### config.mk
export PLATFORM = asap7
export DESIGN_NAME = joypad_port_ctrl
export DESIGN_NICKNAME = d
export VERILOG_FILES = /design/src/rtl/joypad_pkg.sv /design/src/rtl/joypad_shift_chan.sv /design/src/rtl/joypad_port_ctrl.sv
export SDC_FILE = /design/constraint.sdc
export NUM_CORES = 1
export LEC_CHECK = 0
export BUFFER_PORTS_ARGS = -buffer_cell BUFx2_ASAP7_75t_R
export CAP_MARGIN = 10
export CORE_MARGIN = 1
export CORE_UTILIZATION = 57
export CORNER = WC
export DETAILED_ROUTE_END_ITERATION = 10
export GPL_TIMING_DRIVEN = 0
export PLACE_DENSITY_LB_ADDON = 0.15
export SLEW_MARGIN = 5
export SYNTH_ARGS = -nofsm -noshare
export SYNTH_HDL_FRONTEND = slang
export SYNTH_SLANG_ARGS = --single-unit
### constraint.sdc
# times in ps, capacitances in fF
create_clock -name clk -period 620 [get_ports clk]
set_input_delay 0 -clock clk [delete_from_list [all_inputs] [get_ports clk]]
set_output_delay 0 -clock clk [all_outputs]
set_load 0.5 [all_outputs]
### src/rtl/joypad_pkg.sv
`default_nettype none
// ============================================================================
// Module      : joypad_pkg
// Description : Shared defaults and address-offset constants for the joypad
//               serial port controller and its per-port shift channel.
// Revision    : 1.0 - initial release
// ============================================================================
package joypad_pkg;

    // Default configuration of joypad_port_ctrl
    localparam int          c_def_num_ports = 2;
    localparam int          c_def_shift_len = 8;
    localparam logic [15:0] c_def_base_addr = 16'h4016;
    localparam logic [6:0]  c_def_open_bus  = 7'h20;
    localparam logic [15:0] c_def_turbo_div = 16'd2000;

    // Register offsets relative to the base address. The strobe latch shares
    // its address with port 0; port p reads at offset c_ofs_port0 + p.
    localparam logic [15:0] c_ofs_strobe = 16'd0;
    localparam logic [15:0] c_ofs_port0  = 16'd0;
    localparam logic [15:0] c_ofs_port1  = 16'd1;

endpackage : joypad_pkg
`default_nettype wire

### src/rtl/joypad_shift_chan.sv
`default_nettype none
// ============================================================================
// Module      : joypad_shift_chan
// Description : One controller port: parallel-load shift register with a
//               saturating bit counter. Once all SHIFT_LEN bits have been
//               shifted out the output reads as 1.
// Ports       : clk, rst (async, active-high)
//               load_i      - reload from load_data_i and clear the count
//               load_data_i - button snapshot (bit 0 shifted out first)
//               shift_i     - advance one bit (ignored while load_i is high)
//               bit_o       - bit currently presented to the CPU
// Revision    : 1.0 - initial release
// ============================================================================
module joypad_shift_chan
    import joypad_pkg::*;
#(
    parameter int SHIFT_LEN = c_def_shift_len
) (
    input  logic                 clk,
    input  logic                 rst,
    input  logic                 load_i,
    input  logic [SHIFT_LEN-1:0] load_data_i,
    input  logic                 shift_i,
    output logic                 bit_o
);

    localparam int             CW         = $clog2(SHIFT_LEN + 1);
    localparam logic [CW-1:0]  c_cnt_full = CW'(SHIFT_LEN);

    logic [SHIFT_LEN-1:0] sr_q, sr_d;
    logic [CW-1:0]        cnt_q, cnt_d;

    always_comb begin
        sr_d  = sr_q;
        cnt_d = cnt_q;
        if (load_i) begin
            sr_d  = load_data_i;
            cnt_d = '0;
        end else if (shift_i && (cnt_q != c_cnt_full)) begin
            // Count saturates at SHIFT_LEN, so reads past the end never wrap
            sr_d  = {1'b1, sr_q[SHIFT_LEN-1:1]};
            cnt_d = cnt_q + 1'b1;
        end
    end

    always_ff @(posedge clk or posedge rst) begin
        if (rst) begin
            sr_q  <= '0;
            cnt_q <= c_cnt_full;   // exhausted: reads return 1 until a strobe
        end else begin
            sr_q  <= sr_d;
            cnt_q <= cnt_d;
        end
    end

    assign bit_o = (cnt_q == c_cnt_full) ? 1'b1 : sr_q[0];

endmodule : joypad_shift_chan
`default_nettype wire

### src/rtl/joypad_port_ctrl.sv
`default_nettype none
// ============================================================================
// Module      : joypad_port_ctrl
// Description : CPU-mapped serial controller ports. A write to BASE_ADDR sets
//               the strobe latch; while strobe is high every channel reloads
//               from pad_buttons. Reads of BASE_ADDR+p shift port p and return
//               {OPEN_BUS, bit} one cycle later with cpu_rdata_valid.
// Ports       : clk, rst (async, active-high)
//               cpu_addr/cpu_wdata/cpu_write_en/cpu_read_en - CPU bus
//               cpu_rdata/cpu_rdata_valid - registered read response
//               pad_buttons - NUM_PORTS*SHIFT_LEN live buttons, bit 0 = A
//               pad_turbo   - per port {turbo-B, turbo-A} requests
//               strobe_out  - current strobe latch state
// Options     : JOYPAD_TURBO_EN - adds a free-running turbo divider; loads
//               substitute the turbo phase for A/B where requested. Without
//               it pad_turbo is accepted and ignored.
// Revision    : 1.0 - initial release
// ============================================================================
module joypad_port_ctrl
    import joypad_pkg::*;
#(
    parameter int          NUM_PORTS = c_def_num_ports,
    parameter int          SHIFT_LEN = c_def_shift_len,
    parameter logic [15:0] BASE_ADDR = c_def_base_addr,
    parameter logic [6:0]  OPEN_BUS  = c_def_open_bus,
    parameter logic [15:0] TURBO_DIV = c_def_turbo_div
) (
    input  logic                           clk,
    input  logic                           rst,
    input  logic [15:0]                    cpu_addr,
    input  logic [7:0]                     cpu_wdata,
    input  logic                           cpu_write_en,
    input  logic                           cpu_read_en,
    output logic [7:0]                     cpu_rdata,
    output logic                           cpu_rdata_valid,
    input  logic [NUM_PORTS*SHIFT_LEN-1:0] pad_buttons,
    input  logic [2*NUM_PORTS-1:0]         pad_turbo,
    output logic                           strobe_out
);

    logic                 strobe_q;
    logic [7:0]           rdata_q;
    logic                 valid_q;

    logic [15:0]          w_ofs;
    logic                 w_rd_hit;
    logic                 w_wr_strobe;
    logic                 w_bit;
    logic [NUM_PORTS-1:0] w_sel;
    logic [NUM_PORTS-1:0] w_live_a;
    logic [NUM_PORTS-1:0] w_chan_bit;
    logic                 w_phase;

    assign w_ofs       = cpu_addr - BASE_ADDR;
    assign w_rd_hit    = cpu_read_en && (w_ofs < 16'(NUM_PORTS));
    assign w_wr_strobe = cpu_write_en && (cpu_addr == BASE_ADDR + c_ofs_strobe);

`ifdef JOYPAD_TURBO_EN
    // Turbo phase flips every TURBO_DIV cycles, independent of CPU activity
    logic [15:0] div_q;
    logic        phase_q;

    always_ff @(posedge clk or posedge rst) begin
        if (rst) begin
            div_q   <= '0;
            phase_q <= 1'b0;
        end else if (div_q == TURBO_DIV - 16'd1) begin
            div_q   <= '0;
            phase_q <= ~phase_q;
        end else begin
            div_q   <= div_q + 16'd1;
        end
    end

    assign w_phase = phase_q;
`else
    assign w_phase = 1'b0;
`endif

    generate
        for (genvar p = 0; p < NUM_PORTS; p++) begin : g_port
            logic [SHIFT_LEN-1:0] w_load;

            always_comb begin
                w_load = pad_buttons[p*SHIFT_LEN +: SHIFT_LEN];
`ifdef JOYPAD_TURBO_EN
                if (pad_turbo[2*p])   w_load[0] = w_phase;
                if (pad_turbo[2*p+1]) w_load[1] = w_phase;
`endif
            end

            assign w_sel[p]    = (w_ofs == c_ofs_port0 + 16'(p));
            assign w_live_a[p] = w_load[0];

            joypad_shift_chan #(
                .SHIFT_LEN (SHIFT_LEN)
            ) u_chan (
                .clk         (clk),
                .rst         (rst),
                .load_i      (strobe_q),
                .load_data_i (w_load),
                .shift_i     (w_rd_hit && w_sel[p] && !strobe_q),
                .bit_o       (w_chan_bit[p])
            );
        end
    endgenerate

    // While strobe is high the channel is reloading every cycle, so the CPU
    // sees the A button being loaded rather than the (frozen) shift output.
    always_comb begin
        w_bit = 1'b1;
        for (int p = 0; p < NUM_PORTS; p++) begin
            if (w_sel[p]) w_bit = strobe_q ? w_live_a[p] : w_chan_bit[p];
        end
    end

    // Strobe is registered, so a read in the same cycle as a strobe write
    // still observes the pre-write strobe.
    always_ff @(posedge clk or posedge rst) begin
        if (rst) begin
            strobe_q <= 1'b0;
            rdata_q  <= 8'h00;
            valid_q  <= 1'b0;
        end else begin
            if (w_wr_strobe) strobe_q <= cpu_wdata[0];
            valid_q <= w_rd_hit;
            if (w_rd_hit) rdata_q <= {OPEN_BUS, w_bit};
        end
    end

    assign cpu_rdata       = rdata_q;
    assign cpu_rdata_valid = valid_q;
    assign strobe_out      = strobe_q;

    // Inputs that carry no function in every configuration
    logic w_unused_inputs;
    assign w_unused_inputs = &{1'b0, cpu_wdata[7:1], pad_turbo, w_phase};

endmodule : joypad_port_ctrl
`default_nettype wire

==> results of run 1 <==
## area by class of cell
class,instances,area (sq um)
plain buffers,12,0.948
repair buffers,93,6.85
inverters,21,0.933
clock buffers,4,0.394
multi-input cells,131,13.6
fillers,217,7.48
well taps,48,1.40
tie cells,34,1.49
flip-flops and latches,28,10.6
## through the flow
stage          setup slack [ps]  util (%)
2_1_floorplan               190         -
3_3_place_gp                148      73.0
3_5_place_dp                146      73.3
4_1_cts                     118      82.9
5_1_grt                    98.6      82.9
6_report                    111      82.9
## logic make-up after synthesis
| group | Yosys count | synth area share, % |
|---|---|---|
| buffers and inverters | 33 | 7.12 |
| AND/OR/NAND/NOR | 67 | 24.5 |
| XOR/XNOR | 6 | 3.78 |
| other | 2 | 0.334 |
| flip-flops | 28 | 40.5 |
| AO/OA/AOI/OAI | 58 | 23.8 |
## power by group through the flow
stage | sequential, mW | clock (mW) | combinational [mW]
final | 0.0312 | 0.0203 | 0.0183
after global routing | 0.0313 | 0.0218 | 0.0191
after CTS | 0.0312 | 0.0207 | 0.0180
after detailed placement | 0.0321 | 0 | 0.0139
after global placement | 0.0321 | 0 | 0.0135
after floorplan | 0.0320 | 0 | 0.00889
## layer usage
layer	share of wire (%)	vias up	GRT usage (%)
M4	11	32	2.84
M3	50	132	18.6
M6	0	0	0
M5	5.7	0	3.98
M1	-	886	-
M2	33	1180	18.2
M7	0	-	0
## flip-flops by register name, summed over array words and instances (netlist names)
name,flops
cpu_rdata_valid,1
g_port.u_chan.sr_q,16
strobe_out,1
cpu_rdata,2
g_port.u_chan.cnt_q,8
## path summary, 6_finish.rpt
kind	startpoint	end	slack, ps	cells past startpoint
worst min-delay path	cpu_addr[13]	cpu_rdata_valid$_DFF_PP0_	9	5
worst max register to register	g_port[1].u_chan.cnt_q[1]$_DFFE_PP0P_	g_port[1].u_chan.sr_q[3]$_DFFE_PP0P_	111	7
worst min register to register	cpu_rdata[6]$_DFFE_PP0P_	cpu_rdata[6]$_DFFE_PP0P_	80	1
worst max-delay path	g_port[1].u_chan.cnt_q[1]$_DFFE_PP0P_	g_port[1].u_chan.sr_q[3]$_DFFE_PP0P_	111	7
max in group asynchronous	rst	g_port[1].u_chan.sr_q[7]$_DFFE_PP0P_	495	7
min in group asynchronous	rst	g_port[1].u_chan.cnt_q[3]$_DFFE_PP1P_	17	6
## placed cells by master (no fill, tap or decap), drive strengths merged, types with 6 or more instances in the layout
master,instances
TIELO,6
OR4,6
OR2,9
TIEHI,28
DFFASRHQN,28
AO22,7
INV,21
BUF,109
AND2,15
OR5,7
OR3,13
OA21,10
NOR2,7
AO21,21
OAI21,12
## worst max-delay path: stages (launching register included)
cell	delay [ps]
DFFASRHQNx1	128
AND2x2	47
AO31x2	40
OR5x1	100
NOR2x1	64
AO21x1	43
AO22x1	33
BUFx2	28
==> results.toml, run 1 <==
[outcome]
run_status = "finished, final reports clean"

[timing]
timing.clock.skew_ps = 9.10
finalCritPeriodShare_pct = 82.2
finalHoldWorstSlack_ps = 8.68
setup_repair_after_global_routing_missed_its_margin = "false"
final.min_clock_period_ps = 509
fin_max_slew_vios = 0
final-hold-violation-count = 0
max_slew.worst_pin.slew_ps = 102
max_clock_freq_mhz = 1960
total_negative_setup_slack_ps = 0
final_setup_violation_count = 0
slew_headroom_pct = 68.1

[yosys]
synth_top_area_share_pct = 40.5
postSynthCellCount = 194
synth.largest_area_cell = "DFFASRHQNx1"
yosysMostFrequentCell = "DFFASRHQNx1"
syn-mean-instance-area_sq_um = 0.135
syn-cell-area_sq_um = 26.2
synth.yosys.seq_area_share_pct = 40.5
synth_cell_type_count = 28
async_reset_ff_share_pct = 100
synthesis_stage_register_bit_count = 28
ys.warnings.count = 1
synth_area_leaders = "DFFASRHQNx1, AO21x1, OAI21x1"
synth-main-ff-cell = "DFFASRHQNx1"
post_synth_most_frequent_cells = "DFFASRHQNx1, AO21x1, INVx1"

[detailed_routing]
drt_pre_antenna_iters = 4
totalWireLength_um = 546
m3RoutedLength_um = 275
dr_wl_m4_um = 58
drc = 0
vias_per_cell = 6.01
route.vias.total = 2230
route.detailed.wl_per_inst_um = 1.47
route.antenna.remaining_nets = 0
dr_iter_0_viols = 22
wl_m2_um = 180

[global_routing]
first_pass_grt_wire_length_um = 902
grt_max_degree = 16
grt_util_all_layers_pct = 8.94
grt.overflow.total = 0
first_global_vias = 2163

[min_path]
timing.hold.worst.class = "in -> reg"

[worst_setup_path]
startpoint_type = "flip-flop"
setup.worst_path.class = "reg -> reg"
crit_required_ps = 673
worst-path-max-fanout = 8
crit_arrival_ps = 562
sort_of_element_at_the_end_of_the_critical_path = "flip-flop"

[place]
detailed_place.area_sq_um = 32.1
dp.final_hpwl_um = 390
place_inst = 315
port_buffers = 40
gpl.final_weighted_congestion = 0.517

[final_layout]
finalNetCount = 372
instances_no_fill = 371
area_growth_synth_to_finish_pct = 38.4
num_antenna_cells = 0
drive_gt1_share_pct = 48.3
postLayoutCellArea_sq_um = 36.3

[clock_tree]
clock_latency_of_the_later_clocked_register_in_the_worst_skew_pair_ps = 78
cts_setup_buffers = 0
cts_inserted_buffers = 3
numClockSinks = 28
postCtsHoldBufs = 52
clk_pin_slew_ps = 72
ctsLongestPathBuffers = 2
cts_root_buffer = "BUFx2"
post_cts_resize_count = 0
ctsHtreeMaxLevel = 1
cts_tree = "done"

[power]
power.static_leakage_nw = 382
internal_power_uw = 48.5
p_clk_share_pct = 29.1
power_switching_share_pct = 30.0
powerDensity_mw_per_mm2 = 1930
total_power_uw = 69.8
power.sequential.fraction_pct = 44.7
switchingPower_uw = 21.0
share_comb_of_total_power_pct = 26.2
vdd_ir_drop_max_mv = 0.722

[floorplan]
rows = 24
floorplan.initialDensity_pct = 59.9
die_span_in_y_um = 8.78
coreArea_sq_um = 43.7
io_pins = 58
die_area_sq_um = 77.1
die_width_um = 8.78

[job]
drv_cap = 0
Note: power is estimated with default switching activity, not from simulation.
==> inputs of run 2 (changes only) <==
Settings changed: CORE_UTILIZATION 57 to 53.
Clock period 620 ps to 470 ps, I/O delays scaled along.
==> results.toml, run 2 (synthesized netlist as in run 1, its figures left out) <==
[worst_setup_path]
critical_path.reg2reg.endpoint = "g_port[1].u_chan.sr_q[2]$_DFFE_PP0P_"
critical_path.startpoint = "g_port[1].u_chan.cnt_q[0]$_DFFE_PP0P_"
sort_of_element_at_the_end_of_the_critical_path = "flip-flop"
rr_worst_depth = 6
setup.reg_to_reg.worst_slack_ps = 13
crit_required_ps = 524
worst-path-max-fanout = 8
source_of_the_worst_register_to_register_timing_path = "g_port[1].u_chan.cnt_q[0]$_DFFE_PP0P_"
setup.worst_path.class = "reg -> reg"
startpoint_type = "flip-flop"
crit_arrival_ps = 511

[floorplan]
die_area_sq_um = 81.5
die_span_in_y_um = 9.03
die_width_um = 9.03
rows = 25
floorplan.initialDensity_pct = 55.7
io_pins = 58
coreArea_sq_um = 47.0

[final_layout]
largest_register_ff_count = 16
layout.core_utilization_pct = 77.6
max_flop_register = "g_port.u_chan.sr_q"
mostFrequentLayoutCells = "BUFx2, DFFASRHQNx1, TIEHIx1, AO21x1, INVx1"
final_common_cell = "BUFx2"
area_growth_synth_to_finish_pct = 39.2
finalNetCount = 372
drive_gt1_share_pct = 48.6
num_antenna_cells = 0

[timing]
finalCritPeriodShare_pct = 97.2
total_negative_setup_slack_ps = 0
setup_repair_after_global_routing_missed_its_margin = "false"
fin_max_slew_vios = 0
max_clock_freq_mhz = 2190
final_setup_violation_count = 0
slew_headroom_pct = 69.5
timing.clock.skew_ps = 8.05
final-hold-violation-count = 0
final.min_clock_period_ps = 457
max_slew.worst_pin.slew_ps = 97.5
layout_setup_ws_ps = 13.1

[outcome]
run_status = "finished, final reports clean"

[place]
dp.final_hpwl_um = 392
port_buffers = 40
gpl.final_weighted_congestion = 0.505
post-place-ws_ps = -5.91

[detailed_routing]
drt_pre_antenna_iters = 4
m3RoutedLength_um = 270
dr_wl_m4_um = 57
wl_m2_um = 185
vias_per_cell = 5.96
dr_iter_0_viols = 38
route.detailed.wl_per_inst_um = 1.43
totalWireLength_um = 534
route.vias.total = 2223
drc = 0
route.antenna.remaining_nets = 0

[clock_tree]
ctsHtreeMaxLevel = 1
cts_inserted_buffers = 3
clock_latency_of_the_later_clocked_register_in_the_worst_skew_pair_ps = 77
cts_root_buffer = "BUFx2"
numClockSinks = 28
ctsLongestPathBuffers = 2
cts_tree = "done"
clk_pin_slew_ps = 74

[global_routing]
grt_util_all_layers_pct = 8.60
first_global_vias = 2187
grt.overflow.total = 0
grt_max_degree = 20
first_pass_grt_wire_length_um = 891

[min_path]
min_to = "strobe_out$_DFFE_PP0P_"
timing.hold.worst.class = "in -> reg"
min_path_cells = 6
hp-start = "cpu_write_en"

[power]
powerDensity_mw_per_mm2 = 2540
power.static_leakage_nw = 386
vdd_ir_drop_max_mv = 0.875

[job]
drv_cap = 0
run 2: changes by cell type in the layout (fill, tap and decap cells not counted):
| cell | delta |
|---|---|
| BUFx12 | +1 |
| BUFx6f | -1 |
| NOR2x1 | -1 |
| NOR2x2 | +1 |
run 2: area by class of cell:
cell class	instances	area [sq um]
flip-flops and latches	28	10.6
inverters	21	0.933
plain buffers	12	0.948
well taps	50	1.46
fillers	252	10.6
repair buffers	93	6.94
multi-input cells	131	13.7
tie cells	34	1.49
clock buffers	4	0.394
run 2: what timing repair did:
action                     in CTS  in global routing
hold endpoints to repair       48                  0
gates resized for setup         0                  1
setup endpoints to repair       5                  8
hold buffers                   51                  0
setup buffers                   1                  0
run 2: worst max path at each step:
stage	slack (ps)	cells after the start	endpoint
after floorplan	40	6	g_port[1].u_chan.sr_q[0]$_DFFE_PP0P_
after global placement	-1	8	g_port[1].u_chan.cnt_q[1]$_DFFE_PP0P_
after detailed placement	-6	8	g_port[1].u_chan.cnt_q[1]$_DFFE_PP0P_
after CTS	1	6	g_port[1].u_chan.sr_q[2]$_DFFE_PP0P_
after global routing	2	6	g_port[1].u_chan.sr_q[1]$_DFFE_PP0P_
final	13	6	g_port[1].u_chan.sr_q[2]$_DFFE_PP0P_
run 2: per-layer routing:
metal  share of wire, %  vias up  track usage, %
M3                   51      135            18.1
M1                    -      887               -
M7                    0        -               0
M6                    0        0               0
M5                  3.9        0            2.45
M2                   35     1173            18.3
M4                   11       28            2.97
run 2: metrics by stage:
step	area [sq um]	hold slack (ps)	total power [mW]	instances
4_1_cts	36.4	1.39	0.0926	373
2_1_floorplan	27.6	9.88	0.0539	226
5_1_grt	36.5	3.35	0.0953	373
6_report	36.5	3.74	0.0925	373
3_5_place_dp	32.2	22.2	0.0607	317
3_3_place_gp	32.0	34.8	0.0601	316
run 2: where the power goes:
| part | switching (mW) | internal (mW) |
|---|---|---|
| logic | 0.0106 | 0.0131 |
| registers | 0.000866 | 0.0402 |
| clock network | 0.0166 | 0.0108 |
run 2: critical path, cell delays in order (launching register included):
cell and delay, ps:
DFFASRHQNx1 125, AND2x2 47, AO31x2 40, OR5x1 105
NOR2x2 45, AO21x1 37, AO22x1 34
==> inputs of run 3 (changes only) <==
--- a/config.mk
+++ b/config.mk
@@ -14,3 +14,3 @@
 export GPL_TIMING_DRIVEN = 0
-export PLACE_DENSITY_LB_ADDON = 0.15
+export PLACE_DENSITY = 0.81
 export SLEW_MARGIN = 5
==> constraint.sdc (replaced) <==
# times in ps, capacitances in fF
create_clock -name clk -period 470 [get_ports clk]
set_input_delay 117.5 -clock clk [delete_from_list [all_inputs] [get_ports clk]]
set_output_delay 117.5 -clock clk [all_outputs]
set_load 0.5 [all_outputs]
==> results.toml, run 3 (synthesized netlist as in run 1, its figures left out) <==
[clock_tree]
ctsHtreeMaxLevel = 1
cts_inserted_buffers = 3
numClockSinks = 28
cts_tree = "done"
postCtsHoldBufs = 0
clock_latency_of_the_later_clocked_register_in_the_worst_skew_pair_ps = 75
cts_root_buffer = "BUFx2"
clk_pin_slew_ps = 66
ctsLongestPathBuffers = 2

[worst_setup_path]
sort_of_element_at_the_end_of_the_critical_path = "flip-flop"
setup.worst_path.class = "in -> reg"
startpoint_type = "input port"
source_of_the_worst_register_to_register_timing_path = "g_port[1].u_chan.cnt_q[1]$_DFFE_PP0P_"
crit_required_ps = 519
setup.reg_to_reg.worst_slack_ps = 14
rr_worst_depth = 6
crit_arrival_ps = 522
worst-path-max-fanout = 5
critical_path.reg2reg.endpoint = "g_port[1].u_chan.sr_q[4]$_DFFE_PP0P_"

[place]
port_buffers = 40
dp.final_hpwl_um = 391
gpl.final_weighted_congestion = 0.512

[timing]
max_clock_freq_mhz = 2110
slew_headroom_pct = 68.6
final.min_clock_period_ps = 473
final_setup_violation_count = 5
total_negative_setup_slack_ps = -6.23
fin_max_slew_vios = 0
setup_repair_after_global_routing_missed_its_margin = "true"
final-hold-violation-count = 0
timing.clock.skew_ps = 7.74
max_slew.worst_pin.slew_ps = 101
finalHoldWorstSlack_ps = 43.0
layout_setup_ws_ps = -3.09
finalCritPeriodShare_pct = 101

[floorplan]
coreArea_sq_um = 47.0
rows = 25
die_area_sq_um = 81.5
die_span_in_y_um = 9.03
die_width_um = 9.03
io_pins = 58
floorplan.initialDensity_pct = 55.7

[detailed_routing]
totalWireLength_um = 511
dr_iter_0_viols = 16
vias_per_cell = 6.14
drc = 0
route.detailed.wl_per_inst_um = 1.53
route.antenna.remaining_nets = 0
route.vias.total = 2052
drt_pre_antenna_iters = 4

[outcome]
violations = "setup timing"
run_status = "finished, violations left"

[final_layout]
finalNetCount = 334
largest_register_ff_count = 16
area_growth_synth_to_finish_pct = 31.0
num_antenna_cells = 0
final_common_cell = "BUFx2"
drive_gt1_share_pct = 41.9
max_flop_register = "g_port.u_chan.sr_q"
mostFrequentLayoutCells = "BUFx2, DFFASRHQNx1, TIEHIx1, INVx1, AO21x1"

[power]
share_comb_of_total_power_pct = 24.6
power.static_leakage_nw = 378
power.sequential.fraction_pct = 50.4
p_clk_share_pct = 25.0
vdd_ir_drop_max_mv = 0.950
internal_power_uw = 55.7
switchingPower_uw = 25.5
power_switching_share_pct = 31.2
total_power_uw = 81.5
powerDensity_mw_per_mm2 = 2370

[min_path]
timing.hold.worst.class = "in -> async"

[global_routing]
grt.overflow.total = 0
first_pass_grt_wire_length_um = 831
first_global_vias = 1948
grt_max_degree = 21
grt_util_all_layers_pct = 8.05

[job]
drv_cap = 0
[run 3: through the flow]
step | std cells | util (%) | setup WS, ps | area (sq um)
final | 334 | 73.0 | -3.09 | 34.3
after global routing | 334 | 73.0 | -4.25 | 34.3
after CTS | 331 | 72.2 | -2.20 | 33.9
after detailed placement | 317 | 68.9 | -105 | 32.4
after global placement | 316 | 68.3 | -104 | 32.1
after floorplan | 226 | - | -59.5 | 27.7
[run 3: critical path, stage by stage]
cell	delay [ps]
BUFx12f	19
OR4x1	63
OR4x2	74
BUFx6f	33
OR5x2	95
BUFx6f	36
OR2x2	37
OAI21x1	12
AO21x1	34
[run 3: metal layers]
| metal | up-vias | share of wire, % | GRT usage (%) | routed length (um) |
|---|---|---|---|---|
| M1 | 810 | - | - | - |
| M2 | 1080 | 35 | 17.5 | 180 |
| M3 | 139 | 48 | 15.9 | 246 |
| M4 | 23 | 13 | 3.28 | 65 |
| M5 | 0 | 3.5 | 2.78 | 18 |
| M6 | 0 | 0 | 0 | 0 |
| M7 | - | 0 | 0 | 0 |
[run 3: how the worst max path moves through the flow]
stage	cells after the start	to	startpoint	slack, ps
2_1_floorplan	7	g_port[0].u_chan.cnt_q[3]$_DFFE_PP1P_	cpu_addr[11]	-59
3_3_place_gp	8	g_port[1].u_chan.cnt_q[1]$_DFFE_PP0P_	cpu_addr[7]	-104
3_5_place_dp	8	g_port[1].u_chan.cnt_q[1]$_DFFE_PP0P_	cpu_addr[7]	-105
4_1_cts	9	g_port[0].u_chan.sr_q[4]$_DFFE_PP0P_	cpu_addr[11]	-2
5_1_grt	9	g_port[0].u_chan.sr_q[5]$_DFFE_PP0P_	cpu_addr[9]	-4
6_report	9	g_port[0].u_chan.sr_q[5]$_DFFE_PP0P_	cpu_addr[9]	-3
[run 3: what timing repair did]
item	CTS	global route
endpoints found under the setup margin	6	18
hold endpoints to repair	0	0
setup buffers	10	3
pin swaps	5	4
gates cloned	1	0
resized for setup	15	4
[run 3: power by group through the flow]
stage / Clock (mW) / Sequential, mW / Combinational, mW
after floorplan: 0 / 0.0422 / 0.0117
after global placement: 0 / 0.0423 / 0.0178
after detailed placement: 0 / 0.0423 / 0.0185
after CTS: 0.0205 / 0.0411 / 0.0194
after global routing: 0.0217 / 0.0412 / 0.0210
final: 0.0204 / 0.0411 / 0.0200
[run 3: cell type report]
| cell class | instances | area, sq um |
|---|---|---|
| Tap cell | 50 | 1.46 |
| Buffer | 12 | 1.05 |
| Timing Repair Buffer | 55 | 4.86 |
| Inverter | 21 | 0.933 |
| Tie cell | 34 | 1.49 |
| Sequential cell | 28 | 10.6 |
| Clock buffer | 3 | 0.219 |
| Fill cell | 261 | 12.7 |
| Multi-Input combinational cell | 131 | 13.7 |
